$ cat src/rtl/pipeline_hazard_ctrl.sv
// Hazard/stall controller for the 5-stage MIPS pipeline: in-flight destination scoreboard,
// registered EX forwarding selects, load-use stall, branch flush and DMEM freeze.
module pipeline_hazard_ctrl #(
   parameter int REG_ADDR_W = 5,
   parameter int CNT_W      = 16
) (
   input  logic                  SYS_clk,
   input  logic                  SYS_reset_n,
   input  logic [REG_ADDR_W-1:0] D_rs,
   input  logic [REG_ADDR_W-1:0] D_rt,
   input  logic                  D_use_rs,
   input  logic                  D_use_rt,
   input  logic [REG_ADDR_W-1:0] D_write_register,
   input  logic                  D_RegWrite,
   input  logic                  D_MemRead,
   input  logic                  EX_branch_taken,
   input  logic                  MEM_access,
   input  logic                  DMEM_ready,
   output logic                  PC_en,
   output logic                  D_en,
   output logic                  D_flush,
   output logic                  EX_bubble,
   output logic                  pipe_en,
   output logic [1:0]            EX_fwd_a,
   output logic [1:0]            EX_fwd_b,
   output logic [1:0]            HZ_state,
   output logic [CNT_W-1:0]      HZ_stall_cycles
);

   typedef struct packed {
      logic                  wr;
      logic [REG_ADDR_W-1:0] rd;
      logic                  ld;
   } sb_t;

   typedef enum logic [1:0] {
      RUN      = 2'b00,
      LU_STALL = 2'b01,
      FLUSH    = 2'b10,
      MEM_WAIT = 2'b11
   } hz_state_e;

   // The WB entry is not kept: the regfile writes before it reads, so nothing would consume it.
   sb_t              sb_ex_q, sb_ex_d, sb_mem_q;
   logic [1:0]       fwd_a_q, fwd_a_d, fwd_b_q, fwd_b_d;
   hz_state_e        state_q, state_d;
   logic [CNT_W-1:0] cnt_q;
   logic             mw, lu;
   logic             pc_en_c, d_en_c, d_flush_c, bubble_c, pipe_en_c;

   function automatic logic [1:0] fwd_sel(input logic use_r, input logic [REG_ADDR_W-1:0] r,
                                          input sb_t ex, input sb_t mem);
      if (use_r && ex.wr && r == ex.rd && !ex.ld) return 2'b10;
      else if (use_r && mem.wr && r == mem.rd)    return 2'b01;
      else                                        return 2'b00;
   endfunction

   assign mw = MEM_access & ~DMEM_ready;
   assign lu = sb_ex_q.wr & sb_ex_q.ld &
               ((D_use_rs & (D_rs == sb_ex_q.rd)) | (D_use_rt & (D_rt == sb_ex_q.rd)));

   always_comb begin
      pc_en_c   = 1'b1;
      d_en_c    = 1'b1;
      d_flush_c = 1'b0;
      bubble_c  = 1'b0;
      pipe_en_c = 1'b1;
      state_d   = RUN;
      if (!SYS_reset_n) begin
         pc_en_c   = 1'b0;
         d_en_c    = 1'b0;
         pipe_en_c = 1'b0;
      end else if (mw) begin
         pc_en_c   = 1'b0;
         d_en_c    = 1'b0;
         pipe_en_c = 1'b0;
         state_d   = MEM_WAIT;
      end else if (EX_branch_taken) begin
         d_flush_c = 1'b1;
         bubble_c  = 1'b1;
         state_d   = FLUSH;
      end else if (lu) begin
         pc_en_c   = 1'b0;
         d_en_c    = 1'b0;
         bubble_c  = 1'b1;
         state_d   = LU_STALL;
      end
   end

   always_comb begin
      sb_ex_d = '0;
      fwd_a_d = 2'b00;
      fwd_b_d = 2'b00;
      if (!bubble_c) begin
         sb_ex_d.wr = D_RegWrite & (D_write_register != '0);
         sb_ex_d.rd = D_write_register;
         sb_ex_d.ld = D_MemRead;
         fwd_a_d    = fwd_sel(D_use_rs, D_rs, sb_ex_q, sb_mem_q);
         fwd_b_d    = fwd_sel(D_use_rt, D_rt, sb_ex_q, sb_mem_q);
      end
   end

   always_ff @(posedge SYS_clk) begin
      if (!SYS_reset_n) begin
         sb_ex_q  <= '0;
         sb_mem_q <= '0;
         fwd_a_q  <= 2'b00;
         fwd_b_q  <= 2'b00;
         state_q  <= RUN;
         cnt_q    <= '0;
      end else begin
         state_q <= state_d;
         if (pipe_en_c) begin
            sb_mem_q <= sb_ex_q;
            sb_ex_q  <= sb_ex_d;
            fwd_a_q  <= fwd_a_d;
            fwd_b_q  <= fwd_b_d;
         end
         if (!pc_en_c && cnt_q != '1) cnt_q <= cnt_q + 1'b1;
      end
   end

   assign PC_en           = pc_en_c;
   assign D_en            = d_en_c;
   assign D_flush         = d_flush_c;
   assign EX_bubble       = bubble_c;
   assign pipe_en         = pipe_en_c;
   assign EX_fwd_a        = fwd_a_q;
   assign EX_fwd_b        = fwd_b_q;
   assign HZ_state        = state_q;
   assign HZ_stall_cycles = cnt_q;

endmodule
$ cat config.mk
export PLATFORM = ihp-sg13g2
export DESIGN_NAME = pipeline_hazard_ctrl
export DESIGN_NICKNAME = d
export VERILOG_FILES = /design/src/rtl/pipeline_hazard_ctrl.sv
export SDC_FILE = /design/constraint.sdc
export NUM_CORES = 1
export LEC_CHECK = 0
export BUFFER_PORTS_ARGS = -buffer_cell sg13g2_buf_1
export CORE_MARGIN = 30
export CORE_UTILIZATION = 60
export CTS_BUF_LIST = sg13g2_buf_8
export CTS_CLUSTER_SIZE = 8
export DETAILED_ROUTE_END_ITERATION = 7
export PLACE_DENSITY = 0.95
export SYNTH_ARGS = -nofsm -noshare
export SYNTH_HDL_FRONTEND = slang
export SYNTH_SLANG_ARGS = --single-unit
$ cat constraint.sdc
create_clock -name SYS_clk -period 3.05 [get_ports SYS_clk]
set_clock_uncertainty 0.1 [all_clocks]
set_input_delay 0.4575 -clock SYS_clk [delete_from_list [all_inputs] [get_ports SYS_clk]]
set_output_delay 0.4575 -clock SYS_clk [all_outputs]
set_load 0.01 [all_outputs]
$ cat ihp-sg13g2_excerpts/config.mk
# Excerpt of ihp-sg13g2/config.mk
# A value set with ?= is a default, which the design's own settings replace.
export DONT_USE_CELLS += \
sg13g2_lgcp_1 \
sg13g2_sighold \
sg13g2_slgcp_1 \
sg13g2_dfrbp_2
export MIN_ROUTING_LAYER    ?= Metal2
export MAX_ROUTING_LAYER    ?= Metal5
$ cat ihp-sg13g2_excerpts/tech.lef
# Excerpt of ihp-sg13g2/lef/sg13g2_tech.lef
LAYER Metal1
  TYPE ROUTING ;
  DIRECTION HORIZONTAL ;
  PITCH 0.42 ;
  WIDTH 0.16 ;
END Metal1
LAYER Metal2
  TYPE ROUTING ;
  DIRECTION VERTICAL ;
  PITCH 0.48 ;
  WIDTH 0.20 ;
END Metal2
LAYER Metal3
  TYPE ROUTING ;
  DIRECTION HORIZONTAL ;
  PITCH 0.42 ;
  WIDTH 0.20 ;
END Metal3
LAYER Metal4
  TYPE ROUTING ;
  DIRECTION VERTICAL ;
  PITCH 0.48 ;
  WIDTH 0.20 ;
END Metal4
LAYER Metal5
  TYPE ROUTING ;
  DIRECTION HORIZONTAL ;
  PITCH 0.42 ;
  WIDTH 0.20 ;
END Metal5
# Excerpt of ihp-sg13g2/lef/sg13g2_stdcell.lef
SITE CoreSite
  CLASS CORE ;
  SIZE 0.48 BY 3.78 ;
END CoreSite
$ cat ihp-sg13g2_excerpts/setRC.tcl
# Excerpt of ihp-sg13g2/setRC.tcl
# kohm/um and pF/um, for estimates until the routed wires are extracted.
set_layer_rc -layer Metal2 -resistance 2.53519E-03 -capacitance 1.69121E-04
set_layer_rc -layer Metal3 -resistance 1.54329E-03 -capacitance 1.82832E-04
set_layer_rc -layer Metal4 -resistance 6.31424E-04 -capacitance 1.66454E-04
set_layer_rc -layer Metal5 -resistance 6.84051E-04 -capacitance 8.57431E-05
set_wire_rc -signal -resistance 2.07259E-03 -capacitance 1.73072E-04
set_wire_rc -clock -resistance 2.48603E-03 -capacitance 1.44812E-04
$ cat ihp-sg13g2_excerpts/cells.lib
/* Excerpt of the cell library that the flow read, with its values unchanged. Cells: for some kinds
   of gate, the type with the most total area after synthesis of the first run. It also covers part
   of the worst setup path after synthesis of the first run. Delay tables are given for some arcs of
   that path. Further tables are examples, with their first few index points only. Everything else
   is left out. */
/* ihp-sg13g2/lib/sg13g2_stdcell_typ_1p20V_25C.lib */
library (sg13g2_stdcell_typ_1p20V_25C) {
  delay_model : table_lookup;
  capacitive_load_unit (1,pf);
  leakage_power_unit : "1pW";
  time_unit : "1ns";
  voltage_unit : "1V";
  nom_temperature : 25;
  nom_voltage : 1.2;
  operating_conditions (sg13g2_stdcell_typ_1p20V_25C) {
    process : 1;
    temperature : 25;
    voltage : 1.2;
  }
  power_lut_template (POWER_7x7ds1) {
    variable_1 : input_transition_time;
    variable_2 : total_output_net_capacitance;
  }
  lu_table_template (TIMING_DELAY_7x7ds1) {
    variable_1 : input_net_transition;
    variable_2 : total_output_net_capacitance;
  }
  power_lut_template (passive_POWER_7x1ds1) {
    variable_1 : input_transition_time;
  }
  cell (sg13g2_a21oi_1) {
    area : 9.072;
    pin (Y) {
      direction : "output";
      function : "!((A1*A2)+B1)";
      timing () {
        related_pin : "A1";
        timing_sense : negative_unate;
        timing_type : combinational;
        cell_rise (TIMING_DELAY_7x7ds1) {
          index_1 ("0.0186, 0.0966, 0.174, 0.3294, 0.6408, 1.263, 2.5074");
          index_2 ("0.001, 0.0234, 0.039, 0.0648, 0.108, 0.18, 0.3");
          values ( \
            "0.0469102, 0.178703, 0.268736, 0.417645, 0.666346, 1.08112, 1.77306", \
            "0.0726478, 0.211162, 0.301619, 0.450773, 0.700058, 1.11469, 1.80719", \
            "0.0867366, 0.238452, 0.33006, 0.479457, 0.728737, 1.14493, 1.8359", \
            "0.104241, 0.286579, 0.384197, 0.536899, 0.787412, 1.20277, 1.8944", \
            "0.123357, 0.362764, 0.476565, 0.644055, 0.90416, 1.32262, 2.015", \
            "0.142695, 0.469674, 0.613915, 0.814119, 1.10644, 1.5496, 2.25152", \
            "0.167298, 0.610371, 0.806202, 1.06678, 1.42268, 1.93598, 2.69387" \
          );
        }
      }
    }
    pin (A1) {
      direction : "input";
      capacitance : 0.00301392;
    }
    pin (A2) {
      direction : "input";
      capacitance : 0.00304949;
    }
    pin (B1) {
      direction : "input";
      capacitance : 0.00287829;
    }
  }
  cell (sg13g2_dfrbpq_1) {
    area : 48.9888;
    cell_leakage_power : 510.516;
    pin (Q) {
      direction : "output";
      function : "IQ";
    }
    pin (CLK) {
      direction : "input";
      capacitance : 0.00276968;
      internal_power () {
        rise_power (passive_POWER_7x1ds1) {
          index_1 ("0.0186, 0.0966, 0.174");
          values ( \
            "0.0110468, 0.0106605, 0.0106869" \
          );
        }
      }
    }
    pin (D) {
      direction : "input";
      capacitance : 0.00141962;
    }
    pin (RESET_B) {
      direction : "input";
      capacitance : 0.00508666;
    }
    ff (IQ,IQN) {
      clear : "RESET_B'";
      clocked_on : "CLK";
      next_state : "D";
    }
  }
  cell (sg13g2_nand2_1) {
    area : 7.2576;
    cell_leakage_power : 81.2456;
    pin (Y) {
      direction : "output";
      function : "!(A*B)";
      internal_power () {
        related_pin : "B";
        rise_power (POWER_7x7ds1) {
          index_1 ("0.0186, 0.0966, 0.174");
          index_2 ("0.001, 0.0234");
          values ( \
            "0.00191815, 0.00206323", \
            "0.00176814, 0.00192937", \
            "0.00188254, 0.00186873" \
          );
        }
      }
    }
    pin (A) {
      direction : "input";
      capacitance : 0.00288593;
    }
    pin (B) {
      direction : "input";
      capacitance : 0.00297812;
    }
  }
  cell (sg13g2_nand4_1) {
    area : 10.8864;
    pin (Y) {
      direction : "output";
      function : "!(A*B*C*D)";
      timing () {
        related_pin : "D";
        timing_sense : negative_unate;
        timing_type : combinational;
        cell_fall (TIMING_DELAY_7x7ds1) {
          index_1 ("0.0186, 0.0966, 0.174, 0.3294, 0.6408, 1.263, 2.5074");
          index_2 ("0.001, 0.0234, 0.039, 0.0648, 0.108, 0.18, 0.3");
          values ( \
            "0.0829563, 0.26089, 0.383439, 0.585524, 0.924268, 1.4886, 2.429", \
            "0.108794, 0.289985, 0.412895, 0.615797, 0.954387, 1.51909, 2.45905", \
            "0.1265, 0.313436, 0.436884, 0.639755, 0.978807, 1.54337, 2.48389", \
            "0.15249, 0.354015, 0.480567, 0.684932, 1.02435, 1.58912, 2.53059", \
            "0.187634, 0.422377, 0.557601, 0.77073, 1.11463, 1.68012, 2.62139", \
            "0.228723, 0.531543, 0.685669, 0.918641, 1.28188, 1.86062, 2.80524", \
            "0.284925, 0.693449, 0.885356, 1.15815, 1.56272, 2.18255, 3.1595" \
          );
        }
      }
    }
    pin (A) {
      direction : "input";
      capacitance : 0.00287103;
    }
    pin (B) {
      direction : "input";
      capacitance : 0.00301034;
    }
    pin (C) {
      direction : "input";
      capacitance : 0.00302907;
    }
    pin (D) {
      direction : "input";
      capacitance : 0.00299934;
    }
  }
  cell (sg13g2_or2_1) {
    area : 9.072;
    pin (X) {
      direction : "output";
      function : "(A+B)";
      timing () {
        related_pin : "B";
        timing_sense : positive_unate;
        timing_type : combinational;
        cell_fall (TIMING_DELAY_7x7ds1) {
          index_1 ("0.0186, 0.0966, 0.174, 0.3294, 0.6408, 1.263, 2.5074");
          index_2 ("0.001, 0.0234, 0.039, 0.0648, 0.108, 0.18, 0.3");
          values ( \
            "0.0860163, 0.150795, 0.186651, 0.244755, 0.340859, 0.500857, 0.767174", \
            "0.117977, 0.183621, 0.219802, 0.277703, 0.373874, 0.533891, 0.800031", \
            "0.140645, 0.207804, 0.244218, 0.302437, 0.398807, 0.558768, 0.825166", \
            "0.173712, 0.24389, 0.280525, 0.338969, 0.435678, 0.595908, 0.862273", \
            "0.219241, 0.296161, 0.333912, 0.39195, 0.488291, 0.648049, 0.914875", \
            "0.278542, 0.368128, 0.406942, 0.465618, 0.561354, 0.720658, 0.987016", \
            "0.355177, 0.464747, 0.507278, 0.568846, 0.667107, 0.827075, 1.09223" \
          );
        }
      }
    }
    pin (A) {
      direction : "input";
      capacitance : 0.00246875;
    }
    pin (B) {
      direction : "input";
      capacitance : 0.00229712;
    }
  }
  cell (sg13g2_xnor2_1) {
    area : 14.5152;
    cell_leakage_power : 194.767;
    pin (Y) {
      direction : "output";
      function : "!(A^B)";
    }
    pin (A) {
      direction : "input";
      capacitance : 0.00562179;
    }
    pin (B) {
      direction : "input";
      capacitance : 0.00508831;
    }
  }
}
Word level (Yosys, flattened, before mapping)
Index checks and enable logic that the tools add are counted.

storage, ports and cells
  register bits = 35
  output and inout bits = 27
  bits of input ports = 24
  logic and storage cells = 60

operators by class
  equal/unequal tests = 5
  add/subtract/negate cells = 1
  muxes and demuxes = 23
  bitwise gates (word level) = 8
  reduce and logical (&&, ||, !) cells = 14

operators with widths
  operator                                        number
  == test 5 bit                                   4
  adder 16 x 1 -> 16 bit (second input constant)  1
  two-way mux 1 bit                               16
  inequality test 16 bit (second input constant)  1
  two-way mux 2 bit                               6
  logical AND 1 bit                               11
  two-way mux 7 bit                               1
  bitwise AND 1 bit                               6
  nonzero test 5 bit                              1
  logical NOT 1 bit                               2
  NOT 1 bit                                       1
  bitwise OR 1 bit                                1

Logic depth before layout (Yosys ltp)
Gate-level depths: netlist of the first run.

  depth after elaboration = 10
  mapped depth = 8
  gate-level depth less buffers = 7

Least setup slack after synthesis of the first run
Ideal clock, no wire load.

  path kind = in2out
  start point = input port D_rt[0]
  end point = output port EX_bubble
  cell stages on the path = 6
  arrival time = 1041 ps
  path buffers = 0
  slack = 1452 ps
  path through = xnor2_1 nand4_1 or2_1 a21oi_1 nor2_1 nor2_1

between the ends
  cells in the longest elaborated chain, start to end = 8

RTL lines
  item                RTL line  text
  start: declaration  10        input logic [REG_ADDR_W-1:0] D_rt,
  == test 5 bit       60        ((D_use_rs & (D_rs == sb_ex_q.rd)) | (D_use_rt & (D_rt == sb_ex_q.rd)));
  bitwise AND 1 bit   60
  bitwise OR 1 bit    60
  bitwise AND 1 bit   59        assign lu = sb_ex_q.wr & sb_ex_q.ld &
  two-way mux 1 bit   82        end else if (lu) begin
  two-way mux 1 bit   78        end else if (EX_branch_taken) begin
  two-way mux 1 bit   73        end else if (mw) begin
  two-way mux 1 bit   69        if (!SYS_reset_n) begin
  end: declaration    22        output logic EX_bubble,

Every way passes these cells.

Worst setup path in the final report of the first run
  start point = input port D_rs[2]
  end point = register cnt_q[14] (netlist: HZ_stall_cycles[14])

between the ends
  cells in the longest elaborated chain, start to end = 10

RTL lines
  item                    RTL line  text
  start: declaration      9         input logic [REG_ADDR_W-1:0] D_rs,
  == test 5 bit           60
  bitwise AND 1 bit       60
  bitwise OR 1 bit        60
  bitwise AND 1 bit       59
  two-way mux 1 bit       82
  two-way mux 1 bit       78
  two-way mux 1 bit       73
  two-way mux 1 bit       69
  logical NOT 1 bit       119       if (!pc_en_c && cnt_q != '1) cnt_q <= cnt_q + 1'b1;
  logical AND 1 bit       119
  end signal: assignment  119
  end: declaration        47        logic [CNT_W-1:0] cnt_q;

Every way passes these cells.
A chain may end at the register's enable or synchronous reset.

Use of the excerpt's cells after synthesis of the first run
cells by type
  library cell                   number  total area (um^2)
  dfrbpq_1                       35      1714.6
  nand2_1                        27      196.0
  xnor2_1                        12      174.2
  a21oi_1                        19      172.4
  nand4_1                        6       65.3
  or2_1                          3       27.2
  types not in the excerpt (26)  119     1235.6
  total                          221     3585.3

Cell delays on the worst setup path before layout of the first run
Ideal clock, no wire load.

start of the path
  path kind = in2out
  arrival at the input port = 0.4575 ns

arcs
  library cell  timing arc  transitions   input slew (ns)  load (pF)  arc delay (ns)  arrival at the output (ns)
  xnor2_1       B -> Y      rise -> rise  0.0000           0.0031     0.0667          0.5242
  nand4_1       D -> Y      rise -> fall  0.0611           0.0053     0.1314          0.6555
  or2_1         B -> X      fall -> fall  0.0991           0.0083     0.1401          0.7956
  a21oi_1       A1 -> Y     fall -> rise  0.0446           0.0086     0.1008          0.8964
  nor2_1        B -> Y      rise -> fall  0.1026           0.0028     0.0505          0.9469
  nor2_1        B -> Y      fall -> rise  0.0327           0.0100     0.0937          1.0406

at the end point
  arrival time = 1.0406 ns
  data required time = 2.4925 ns
  slack = 1.4519 ns

==> results of run 1 <==
## per-stage QoR
step	hold slack, ns	power (mW)	area (µm²)	setup WS (ns)
3_3_place_gp	0.169	0.699	4170	1.04
6_report	0.177	1.04	4410	1.06
5_1_grt	0.194	1.08	4410	0.953
4_1_cts	0.181	1.05	4410	1.11
2_1_floorplan	0.173	0.681	3830	1.45
3_5_place_dp	0.174	0.701	4170	0.944
## state kept, by name, summed over array words and instances, names as in the netlist
signal           count
HZ_stall_cycles     16
sb_ex_q              7
sb_mem_q             6
EX_fwd_a             2
EX_fwd_b             2
HZ_state             2
## power breakdown
group	switching, mW	internal, mW
combinational	0.0356	0.0240
sequential	0.00605	0.633
clock	0.123	0.221
## final cells by class
class,count,area share
multi-input cells,168,0.393
clock buffers,9,0.0481
flip-flops and latches,35,0.389
repair buffers,58,0.0954
inverters,9,0.0111
clock inverters,5,0.00617
tie cells,35,0.0576
## metal layers
layer / wire length, µm / vias up / GRT usage
Metal3: 2980 / 57 / 0.0782
Metal4: 245 / 0 / 0.000709
Metal2: 4230 / 775 / 0.153
Metal1: - / 941 / -
Metal5: 0 / - / 0
## cell usage in the layout (no fill, tap or decap)
master and instances:
buf_1 58, tiehi 35, dfrbpq_1 35, nand2b_1 5, nor2b_1 4, nand3b_1 2, nand2b_2 1, xor2_1 8
and4_1 4, xnor2_1 12, or3_2 1, and2_1 13, nor3_1 2, or3_1 9, nor2_1 12, and3_1 1
and4_2 1, a21o_1 7, buf_8 9, nor4_1 3, o21ai_1 16, a221oi_1 1, nor2_2 1, mux2_1 4
nand3_1 5, inv_1 14, nand2_1 27, nand2_2 1, nand4_1 6, or2_1 3, a21oi_1 19
## worst min path at each step
stage / startpoint / endpoint / slack [ns]
detailed placement: EX_fwd_b[0]$_SDFFE_PN0P_ / EX_fwd_b[0]$_SDFFE_PN0P_ / 0.17
finish: EX_fwd_a[0]$_SDFFE_PN0P_ / EX_fwd_a[0]$_SDFFE_PN0P_ / 0.18
global route: EX_fwd_a[0]$_SDFFE_PN0P_ / EX_fwd_a[0]$_SDFFE_PN0P_ / 0.19
floorplan: sb_mem_q[6]$_SDFFE_PN0P_ / sb_mem_q[6]$_SDFFE_PN0P_ / 0.17
global placement: EX_fwd_b[0]$_SDFFE_PN0P_ / EX_fwd_b[0]$_SDFFE_PN0P_ / 0.17
CTS: EX_fwd_b[0]$_SDFFE_PN0P_ / EX_fwd_b[0]$_SDFFE_PN0P_ / 0.18
## critical path: cells and delay by family
family	cells	cell delay, ns
buffers and inverters	4	0.66
AO/OA/AOI/OAI	3	0.56
AND/OR/NAND/NOR	2	0.14
XOR/XNOR	1	0.10
## kinds of logic (layout without fill, tap and decap cells)
group,after synthesis,after routing,synth area share
other,1,35,0.00202
and+or+nand+nor,101,101,0.265
DFF,35,35,0.478
buffers and inverters,17,81,0.0364
muxes,4,4,0.0202
xor gates and xnor gates,20,20,0.0810
AOI/OAI and AO/OA,43,43,0.117
==> out/metrics.yaml, run 1 <==
status:
  outcome: "completed"
die:
  die_h_um: 137
  row_count: 20
  nWellTaps: 0
  core_um2: 5810
  die_x_um: 137
  dieArea_um2: 18900
  pin_count: 51
  initial_core_util: 0.617
clock_tree:
  cts_sinks: 35
  clock_latency_ns: 0.17
  clk_transition_reported_paths_ns: 0.03
  cts_hold_buffers: 0
  clockBufferDepth: 2
  cts-root-buf: "buf_8"
  cts_resized: 0
  cts-buffers-inserted: 9
  postCtsSetupBuffers: 0
  cts_tree: "done"
  htree_num_levels: 3
layout:
  multi_input_comb_area_um2: 1730
  nets: 340
  fillers: 253
  drive_gt1_frac: 0.0439
  stdcell_count: 319
  seq_area_um2: 1710
  antenna_cells: 0
  area_growth_pct: 23.0
  final_util: 0.760
timing:
  min_period_over_period: 0.652
  tns_ns: 0
  hold_violations: 0
  slew_headroom: 0.833
  worstMarginPinSlew_ns: 0.419
  drv_fanout: 0
  min_period_ns: 1.99
  slew_viol_final: 0
  fmax_ghz: 0.503
  setup_viol: 0
  rsz0062_at_grt: "false"
placed_design:
  dp_cells: 305
  place_hpwl_mm: 6.10
  io_buffers: 50
  place_congestion: 0.528
hold_path:
  min_path_cells: 2
  hp-class: "reg -> reg"
worst_setup_path:
  required_ns: 2.98
  critPathMaxStageDelay_ns: 0.36
  r2r_cells: 9
  critPathKind: "in -> reg"
  worstSetupEndpoint: "HZ_stall_cycles[14]$_SDFFE_PN0P_"
  path_cells: "buf_1 -> xnor2_1 -> nand4_1 -> nor2_1 -> a221oi_1 -> buf_1 -> buf_1 -> buf_1 -> o21ai_1 -> a21oi_1"
  crit_top_cell: "buf_1"
  worst_setup_path_start_kind: "input pin"
  reg2reg_from: "sb_ex_q[5]$_SDFFE_PN0P_"
  r2r_slack_ns: 1.19
  rr_endpoint: "HZ_stall_cycles[14]$_SDFFE_PN0P_"
  worstPathMaxFanout: 8
  crit_path_end_kind: "flip-flop"
  crit_arrival_ns: 1.92
  critPathLaunch: "D_rs[2]"
  critPathSlowestCell: "a221oi_1"
drt:
  via_per_inst: 5.56
  routedWlPerCell_um: 23.4
  vias: 1773
  ant_nets: 0
  routed_wl_mm: 7.46
  drc_errors: 0
  drt_iter0_drc: 117
  dr.pass1.iters: 4
pwr:
  p_per_area_nw_per_um2: 236
  leakagePower_nw: 110
  vdd_drop_max_uv: 1540
synth:
  syn_area_um2: 3590
  synth_warnings: 1
  netlist_top_cells_count: "dfrbpq_1 (35), nand2_1 (27), a21oi_1 (19), o21ai_1 (16), and2_1 (13)"
  synth_top_area_share: 0.478
  synth_top_area_cell: "dfrbpq_1"
  netlist_instances: 221
  synth_ff_type: "dfrbpq_1"
  ys_seq_elements: 35
  synth_most_common_cell: "dfrbpq_1"
  synth_area_leaders: "dfrbpq_1 (48%), nand2_1 (5.5%), xnor2_1 (4.9%)"
  ys_types: 32
  seq_area_frac_synth: 0.478
  syn_area_per_cell_um2: 16.2
global_routing:
  grt_pass1_wl_mm: 12.0
  antenna_found_initial: 0
  grt_max_degree: 9
  overflow: 0
  first_global_vias: 1832
  grt_util_all_layers: 0.0558
job:
  maxCapViolCount: 0
Note: power is estimated with default switching activity, not from simulation.
==> run 2, diff against run 1 <==
--- a/config.mk
+++ b/config.mk
@@ -5,13 +5,14 @@
 export SDC_FILE = /design/constraint.sdc
 export NUM_CORES = 1
 export LEC_CHECK = 0
+export ABC_AREA = 1
 export BUFFER_PORTS_ARGS = -buffer_cell sg13g2_buf_1
 export CORE_MARGIN = 30
-export CORE_UTILIZATION = 60
+export CORE_UTILIZATION = 56
 export CTS_BUF_LIST = sg13g2_buf_8
 export CTS_CLUSTER_SIZE = 8
 export DETAILED_ROUTE_END_ITERATION = 7
-export PLACE_DENSITY = 0.95
+export PLACE_DENSITY = 0.94
 export SYNTH_ARGS = -nofsm -noshare
 export SYNTH_HDL_FRONTEND = slang
 export SYNTH_SLANG_ARGS = --single-unit
==> constraint.sdc (replaced) <==
create_clock -name SYS_clk -period 2.03 [get_ports SYS_clk]
set_clock_uncertainty 0.1 [all_clocks]
set_input_delay 0.3045 -clock SYS_clk [delete_from_list [all_inputs] [get_ports SYS_clk]]
set_output_delay 0.3045 -clock SYS_clk [all_outputs]
set_load 0.01 [all_outputs]
==> run 2 against run 1 <==
Against the previous run: global-route usage up 0.22 points; setup slack lost 1.0 ns; clock-buffer cell count stayed put; clock power rose by 54%; sequential share of layout area decreased by 0.66 points; power rose by 54%; via count up 16%; flip-flop and latch count is the same; synthesized area fell by 0.96%; critical path type is now reg -> reg; largest power group unchanged.
==> out/metrics.yaml, run 2 <==
status:
  outcome: "completed"  # unchanged
global_routing:
  grt_util_all_layers: 0.0581  # was 0.0558
  grt_pass1_wl_mm: 12.5  # was 12.0 mm
  overflow: 0  # unchanged
  antenna_found_initial: 0  # unchanged
  first_global_vias: 1907  # was 1832
  grt_max_degree: 9  # unchanged
layout:
  drive_gt1_frac: 0.0694  # was 0.0439
  final_util: 0.716  # was 0.760
  final_common_cell: "buf_1"  # unchanged
  area_growth_pct: 26.8  # was 23.0%
  final_cell_mix: "buf_1 (70), nand2_1 (41), inv_1 (40)"  # was buf_1 (58), dfrbpq_1 (35), tiehi (35)
  fillers: 277  # was 253
  largest_register_ffs: 16  # unchanged
  antenna_cells: 0  # unchanged
  nets: 381  # was 340
job:
  maxCapViolCount: 0  # unchanged
pwr:
  leakagePower_nw: 137  # was 110 nW
  vdd_drop_max_uv: 4410  # was 1540 µV
  p_per_area_nw_per_um2: 357  # was 236 nW/µm²
  power_mw: 1.61  # was 1.04 mW
clock_tree:
  clk_transition_reported_paths_ns: 0.03  # about the same
  cts_sinks: 35  # unchanged
  cts-root-buf: "buf_8"  # unchanged
  htree_num_levels: 3  # unchanged
  clock_latency_ns: 0.17  # about the same
  cts-buffers-inserted: 9  # unchanged
  cts_tree: "done"  # unchanged
  cts_hold_buffers: 0  # unchanged
  clockBufferDepth: 2  # unchanged
timing:
  fmax_ghz: 0.506
  worstMarginPinSlew_ns: 0.255  # was 0.419 ns
  timing.hold.ws_ns: 0.194  # was 0.177 ns
  slew_viol_final: 0  # unchanged
  rsz0062_at_grt: "true"  # was false
  setup_ws_ns: 0.0551  # was 1.06 ns
  min_period_ns: 1.97
  slew_headroom: 0.898  # was 0.833
  drv_fanout: 0  # unchanged
  tns_ns: 0  # unchanged
  min_period_over_period: 0.973
  setup_viol: 0  # unchanged
  hold_violations: 0  # unchanged
placed_design:
  place_hpwl_mm: 6.52  # was 6.10 mm
  place_congestion: 0.513  # was 0.528
  io_buffers: 50  # unchanged
  place_ws_ns: 0.128  # was 0.944 ns
die:
  dieArea_um2: 19500  # was 18900 µm²
  nWellTaps: 0  # unchanged
  die_x_um: 140  # was 137 µm
  die_h_um: 140  # was 137 µm
  initial_core_util: 0.565  # was 0.617
  core_um2: 6290  # was 5810 µm²
  row_count: 21  # was 20
  pin_count: 51  # unchanged
worst_setup_path:
  crit_arrival_ns: 1.93  # was 1.92 ns
  critPathSlowestCell: "nand4_1"  # was a221oi_1
  path_cells: "nand2_2 -> nor3_2 -> nand4_1 -> nor3_2 -> nand4_1 -> nor3_2 -> nand3_1 -> buf_2 -> nand2_1 -> nand2_1 -> a21oi_2"  # was buf_1 -> xnor2_1 -> nand4_1 -> nor2_1 -> a221oi_1 -> buf_1 -> buf_1 -> buf_1 -> o21ai_1 -> a21oi_1
  critPathKind: "reg -> reg"  # was in -> reg
  crit_top_cell: "nor3_2"  # was buf_1
  critPathMaxStageDelay_ns: 0.25  # was 0.36 ns
  worst_setup_path_start_kind: "flip-flop"  # was input pin
  crit_path_end_kind: "flip-flop"  # unchanged
  required_ns: 1.98  # was 2.98 ns
  worstPathMaxFanout: 4  # was 8
drt:
  wl_metal3_mm: 3.32  # was 2.98 mm
  wl_metal4_um: 667  # was 245 µm
  drc_errors: 0  # unchanged
  dr.pass1.iters: 4  # unchanged
  routedWlPerCell_um: 23.5  # was 23.4 µm
  metal2_length_mm: 4.48  # was 4.23 mm
  ant_nets: 0  # unchanged
  routed_wl_mm: 8.47  # was 7.46 mm
  vias: 2052  # was 1773
  drt_iter0_drc: 198  # was 117
  via_per_inst: 5.70  # was 5.56
synth:
  synth_top_area_cell: "dfrbpq_1"  # unchanged
  syn_area_um2: 3550  # was 3590 µm²
  synth_top_area_share: 0.483  # was 0.478
  synth_warnings: 1  # unchanged
  synth_ff_type: "dfrbpq_1"  # unchanged
  netlist_instances: 246  # was 221
  synth_most_common_cell: "nand2_1"  # was dfrbpq_1
  ys_types: 27  # was 32
  syn_area_per_cell_um2: 14.4  # was 16.2 µm²
  netlist_top_cells_count: "nand2_1 (43), inv_1 (36), dfrbpq_1 (35), nor2_1 (21), a21oi_1 (19)"  # was dfrbpq_1 (35), nand2_1 (27), a21oi_1 (19), o21ai_1 (16), and2_1 (13)
  seq_area_frac_synth: 0.483  # was 0.478
  ys_seq_elements: 35  # unchanged
  synth_area_leaders: "dfrbpq_1 (48%), nand2_1 (8.8%), inv_1 (5.5%)"  # was dfrbpq_1 (48%), nand2_1 (5.5%), xnor2_1 (4.9%)
hold_path:
  hp-class: "reg -> reg"  # unchanged
-- run 2: changes by cell type after synthesis, moves of 9 or more --
cell | before | now
and2_1 | 13 | 0
inv_1 | 9 | 36
nand2_1 | 27 | 43
nand3_1 | 5 | 17
nor2_1 | 12 | 21
or3_1 | 9 | 0
-- run 2: per-stage QoR --
step           instance area (µm²)  std cells
3_5_place_dp                  4140        333
2_1_floorplan                 3800        280
3_3_place_gp                  4140        333
4_1_cts                       4380        347
5_1_grt                       4500        360
6_report                      4500        360
-- run 2: where the power goes --
| group | switching, mW | internal, mW |
|---|---|---|
| Combinational | 0.0720 | 0.0354 |
| Sequential | 0.00903 | 0.957 |
| Clock | 0.199 | 0.332 |
| Total | 0.280 | 1.32 |
-- run 2: timing repair --
action,in CTS,in global routing
setup buffers,0,13
gates resized for setup,0,9
setup endpoints to repair,0,11
-- run 2: kinds of logic (layout without fill, tap and decap cells) --
kind of cell | count (synthesis) | in the layout | share of synthesized area
XOR/XNOR | 11 | 11 | 0.0450
AND/OR/NAND/NOR | 109 | 109 | 0.259
other | 1 | 35 | 0.00204
AO/OA/AOI/OAI | 48 | 48 | 0.133
buffers and inverters | 42 | 122 | 0.0782
flip-flops | 35 | 35 | 0.483
-- run 2: critical path, delay by kind of cell (launching register included) --
kind	cells	cell delay, ns
compound gates	1	0.07
flops	1	0.19
buf+inv	1	0.14
simple gates	9	1.35
-- run 2: final timing paths --
check	cells after the start	end	start	slack [ns]
worst min-delay path	2	sb_mem_q[1]$_SDFFE_PN0P_	sb_mem_q[1]$_SDFFE_PN0P_	0.19
worst min register to register	2	sb_mem_q[1]$_SDFFE_PN0P_	sb_mem_q[1]$_SDFFE_PN0P_	0.19
worst max register to register	11	HZ_stall_cycles[8]$_SDFFE_PN0P_	HZ_stall_cycles[0]$_SDFFE_PN0P_	0.06
worst max-delay path	11	HZ_stall_cycles[8]$_SDFFE_PN0P_	HZ_stall_cycles[0]$_SDFFE_PN0P_	0.06
-- run 2: final cells by class --
class                   count  area [µm²]  area share
tie cells                  35         254      0.0564
inverters                  36         198      0.0439
multi-input cells         168        1560       0.347
repair buffers             72         526       0.117
clock inverters             5        27.2     0.00605
flip-flops and latches     35        1720       0.382
clock buffers               9         212      0.0472
-- run 2: routing by layer --
layer | GRT usage | part of all wire | vias to the layer above
Metal5 | 0 | 0 | -
Metal3 | 0.0813 | 0.39 | 108
Metal1 | - | - | 1030
Metal4 | 0.00374 | 0.079 | 0
Metal2 | 0.157 | 0.53 | 914
==> run 3, diff against run 2 <==
--- a/config.mk
+++ b/config.mk
@@ -7,8 +7,11 @@
 export LEC_CHECK = 0
 export ABC_AREA = 1
 export BUFFER_PORTS_ARGS = -buffer_cell sg13g2_buf_1
+export CELL_PAD_IN_SITES_DETAIL_PLACEMENT = 0
+export CELL_PAD_IN_SITES_GLOBAL_PLACEMENT = 1
+export CORE_ASPECT_RATIO = 0.9
 export CORE_MARGIN = 30
-export CORE_UTILIZATION = 56
+export CORE_UTILIZATION = 43
 export CTS_BUF_LIST = sg13g2_buf_8
 export CTS_CLUSTER_SIZE = 8
 export DETAILED_ROUTE_END_ITERATION = 7
==> run 3 against run 2 <==
Against the previous run: routed wire length down 9.2%; clock power down 3%; sequential power about the same.
==> out/metrics.yaml, run 3 (synthesis gave the netlist of run 2 again) <==
die:
  row_count: 22  # was 21
  die_h_um: 146  # was 140 µm
  dieArea_um2: 22800  # was 19500 µm²
  die_x_um: 156  # was 140 µm
  pin_count: 51  # unchanged
  core_um2: 7940  # was 6290 µm²
  nWellTaps: 0  # unchanged
  initial_core_util: 0.447  # was 0.565
drt:
  drc_errors: 0  # unchanged
  dr.pass1.iters: 4  # unchanged
  drt_iter0_drc: 119  # was 198
  vias: 1825  # was 2052
  routed_wl_mm: 7.69  # was 8.47 mm
  via_per_inst: 5.17  # was 5.70
  ant_nets: 0  # unchanged
  routedWlPerCell_um: 21.8  # was 23.5 µm
layout:
  final_cell_mix: "buf_1 (62), nand2_1 (43), inv_1 (41)"  # was buf_1 (70), nand2_1 (41), inv_1 (40)
  final_util: 0.558  # was 0.716
  final_common_cell: "buf_1"  # unchanged
  largest_register_ffs: 16  # unchanged
  fin_area_um2: 4430  # was 4500 µm²
  antenna_cells: 0  # unchanged
  drive_gt1_frac: 0.0538  # was 0.0694
  nets: 374  # was 381
  area_growth_pct: 24.8  # was 26.8%
  stdcell_count: 353  # was 360
pwr:
  power_frac_comb: 0.063  # was 0.067
  internal_power_mw: 1.32  # about the same
  seqPwrFrac: 0.610  # was 0.602
  switching_share: 0.165  # was 0.174
  power_mw: 1.58  # was 1.61 mW
  p_clk_frac: 0.327  # was 0.331
  p_per_area_nw_per_um2: 357  # about the same
  vdd_drop_max_uv: 3370  # was 4410 µV
  leakagePower_nw: 231  # was 137 nW
  switching_power_mw: 0.260  # was 0.280 mW
status:
  outcome: "completed"  # unchanged
worst_setup_path:
  path_cells: "nand2_2 -> nor3_2 -> nand4_1 -> nor3_2 -> nand4_1 -> buf_2 -> nor3_2 -> nand3_1 -> buf_2 -> nand2_1 -> nand2_1 -> a21oi_1"  # was nand2_2 -> nor3_2 -> nand4_1 -> nor3_2 -> nand4_1 -> nor3_2 -> nand3_1 -> buf_2 -> nand2_1 -> nand2_1 -> a21oi_2
  worstPathMaxFanout: 5  # was 4
  critPathKind: "reg -> reg"  # unchanged
  crit_arrival_ns: 1.83  # was 1.93 ns
  worst_setup_path_start_kind: "flip-flop"  # unchanged
  required_ns: 1.97  # was 1.98 ns
  crit_top_cell: "nor3_2"  # unchanged
  critPathMaxStageDelay_ns: 0.22  # was 0.25 ns
  crit_path_end_kind: "flip-flop"  # unchanged
  critPathSlowestCell: "dfrbpq_1"  # was nand4_1
placed_design:
  dp_cells: 334  # was 333
  postPlaceCellArea_um2: 4150  # was 4140 µm²
  place_hpwl_mm: 6.42  # was 6.52 mm
  place_congestion: 0.500  # was 0.513
  io_buffers: 50  # unchanged
clock_tree:
  cts_sinks: 35  # unchanged
  htree_num_levels: 3  # unchanged
  cts-root-buf: "buf_8"  # unchanged
  cts-buffers-inserted: 9  # unchanged
  clock_latency_ns: 0.17  # about the same
  cts_tree: "done"  # unchanged
  clk_transition_reported_paths_ns: 0.03  # about the same
  clockBufferDepth: 2  # unchanged
hold_path:
  hp-class: "reg -> reg"  # unchanged
timing:
  setup_viol: 0  # unchanged
  timing.hold.ws_ns: 0.192  # was 0.194 ns
  slew_headroom: 0.906  # was 0.898
  drv_fanout: 0  # unchanged
  slew_viol_final: 0  # unchanged
  worstMarginPinSlew_ns: 0.237  # was 0.255 ns
  hold_violations: 0  # unchanged
  min_period_ns: 1.89  # was 1.97 ns
  fmax_ghz: 0.530  # was 0.506 GHz
  min_period_over_period: 0.929  # was 0.973
global_routing:
  overflow: 0  # unchanged
  grt_max_degree: 9  # unchanged
  antenna_found_initial: 0  # unchanged
  first_global_vias: 1876  # was 1907
  grt_pass1_wl_mm: 11.8  # was 12.5 mm
  grt_util_all_layers: 0.0464  # was 0.0581
job:
  maxCapViolCount: 0  # unchanged
==> run 3: layout make-up <==
type	instances	area, µm²
fill	484	3510
sequential	35	1710
multi-input combinational	168	1550
timing repair buffer	65	477
tie	35	254
clock buffer	9	212
inverter	36	196
clock inverter	5	27.2
==> run 3: worst paths after layout <==
check                             startpoint                               to  slack, ns  cells after the start
max          HZ_stall_cycles[1]$_SDFFE_PN0P_  HZ_stall_cycles[6]$_SDFFE_PN0P_       0.14                     12
min                 EX_fwd_a[1]$_SDFFE_PN0P_         EX_fwd_a[1]$_SDFFE_PN0P_       0.19                      2
max reg2reg  HZ_stall_cycles[1]$_SDFFE_PN0P_  HZ_stall_cycles[6]$_SDFFE_PN0P_       0.14                     12
min reg2reg         EX_fwd_a[1]$_SDFFE_PN0P_         EX_fwd_a[1]$_SDFFE_PN0P_       0.19                      2
==> run 3: stage by stage <==
step | setup slack, ns | setup TNS [ns]
finish | 0.143 | 0
global route | -0.0251 | -0.0589
CTS | 0.145 | 0
detailed placement | 0.157 | 0
global placement | 0.224 | 0
floorplan | 0.414 | 0
==> run 3: critical path, delay by kind of cell (launching register included) <==
family,cells,cell delay (ns)
AOI/OAI and AO/OA,1,0.07
buffers and inverters,2,0.26
DFF,1,0.22
and+or+nand+nor,9,1.12
==> run 3: layer usage <==
metal   global-route usage  up-vias  routed length, µm
Metal4                   0        0                 74
Metal3              0.0773       18               3460
Metal5                   0        -                  0
Metal2               0.112      788               4160
Metal1                   -     1019                  -
==> run 3: repair_timing <==
item | CTS | global route
endpoints found under the setup margin | 0 | 14
resized for setup | 0 | 2
setup buffers | 0 | 5
hold buffers | 0 | 0
==> run 3: power groups by stage <==
| stage | Sequential [mW] | Combinational (mW) | Clock (mW) |
|---|---|---|---|
| final | 0.966 | 0.0996 | 0.517 |
| after global routing | 0.967 | 0.113 | 0.556 |
| after detailed placement | 0.974 | 0.0990 | 0 |
| after CTS | 0.966 | 0.0994 | 0.530 |
| after global placement | 0.973 | 0.0983 | 0 |
| after floorplan | 0.972 | 0.0613 | 0 |
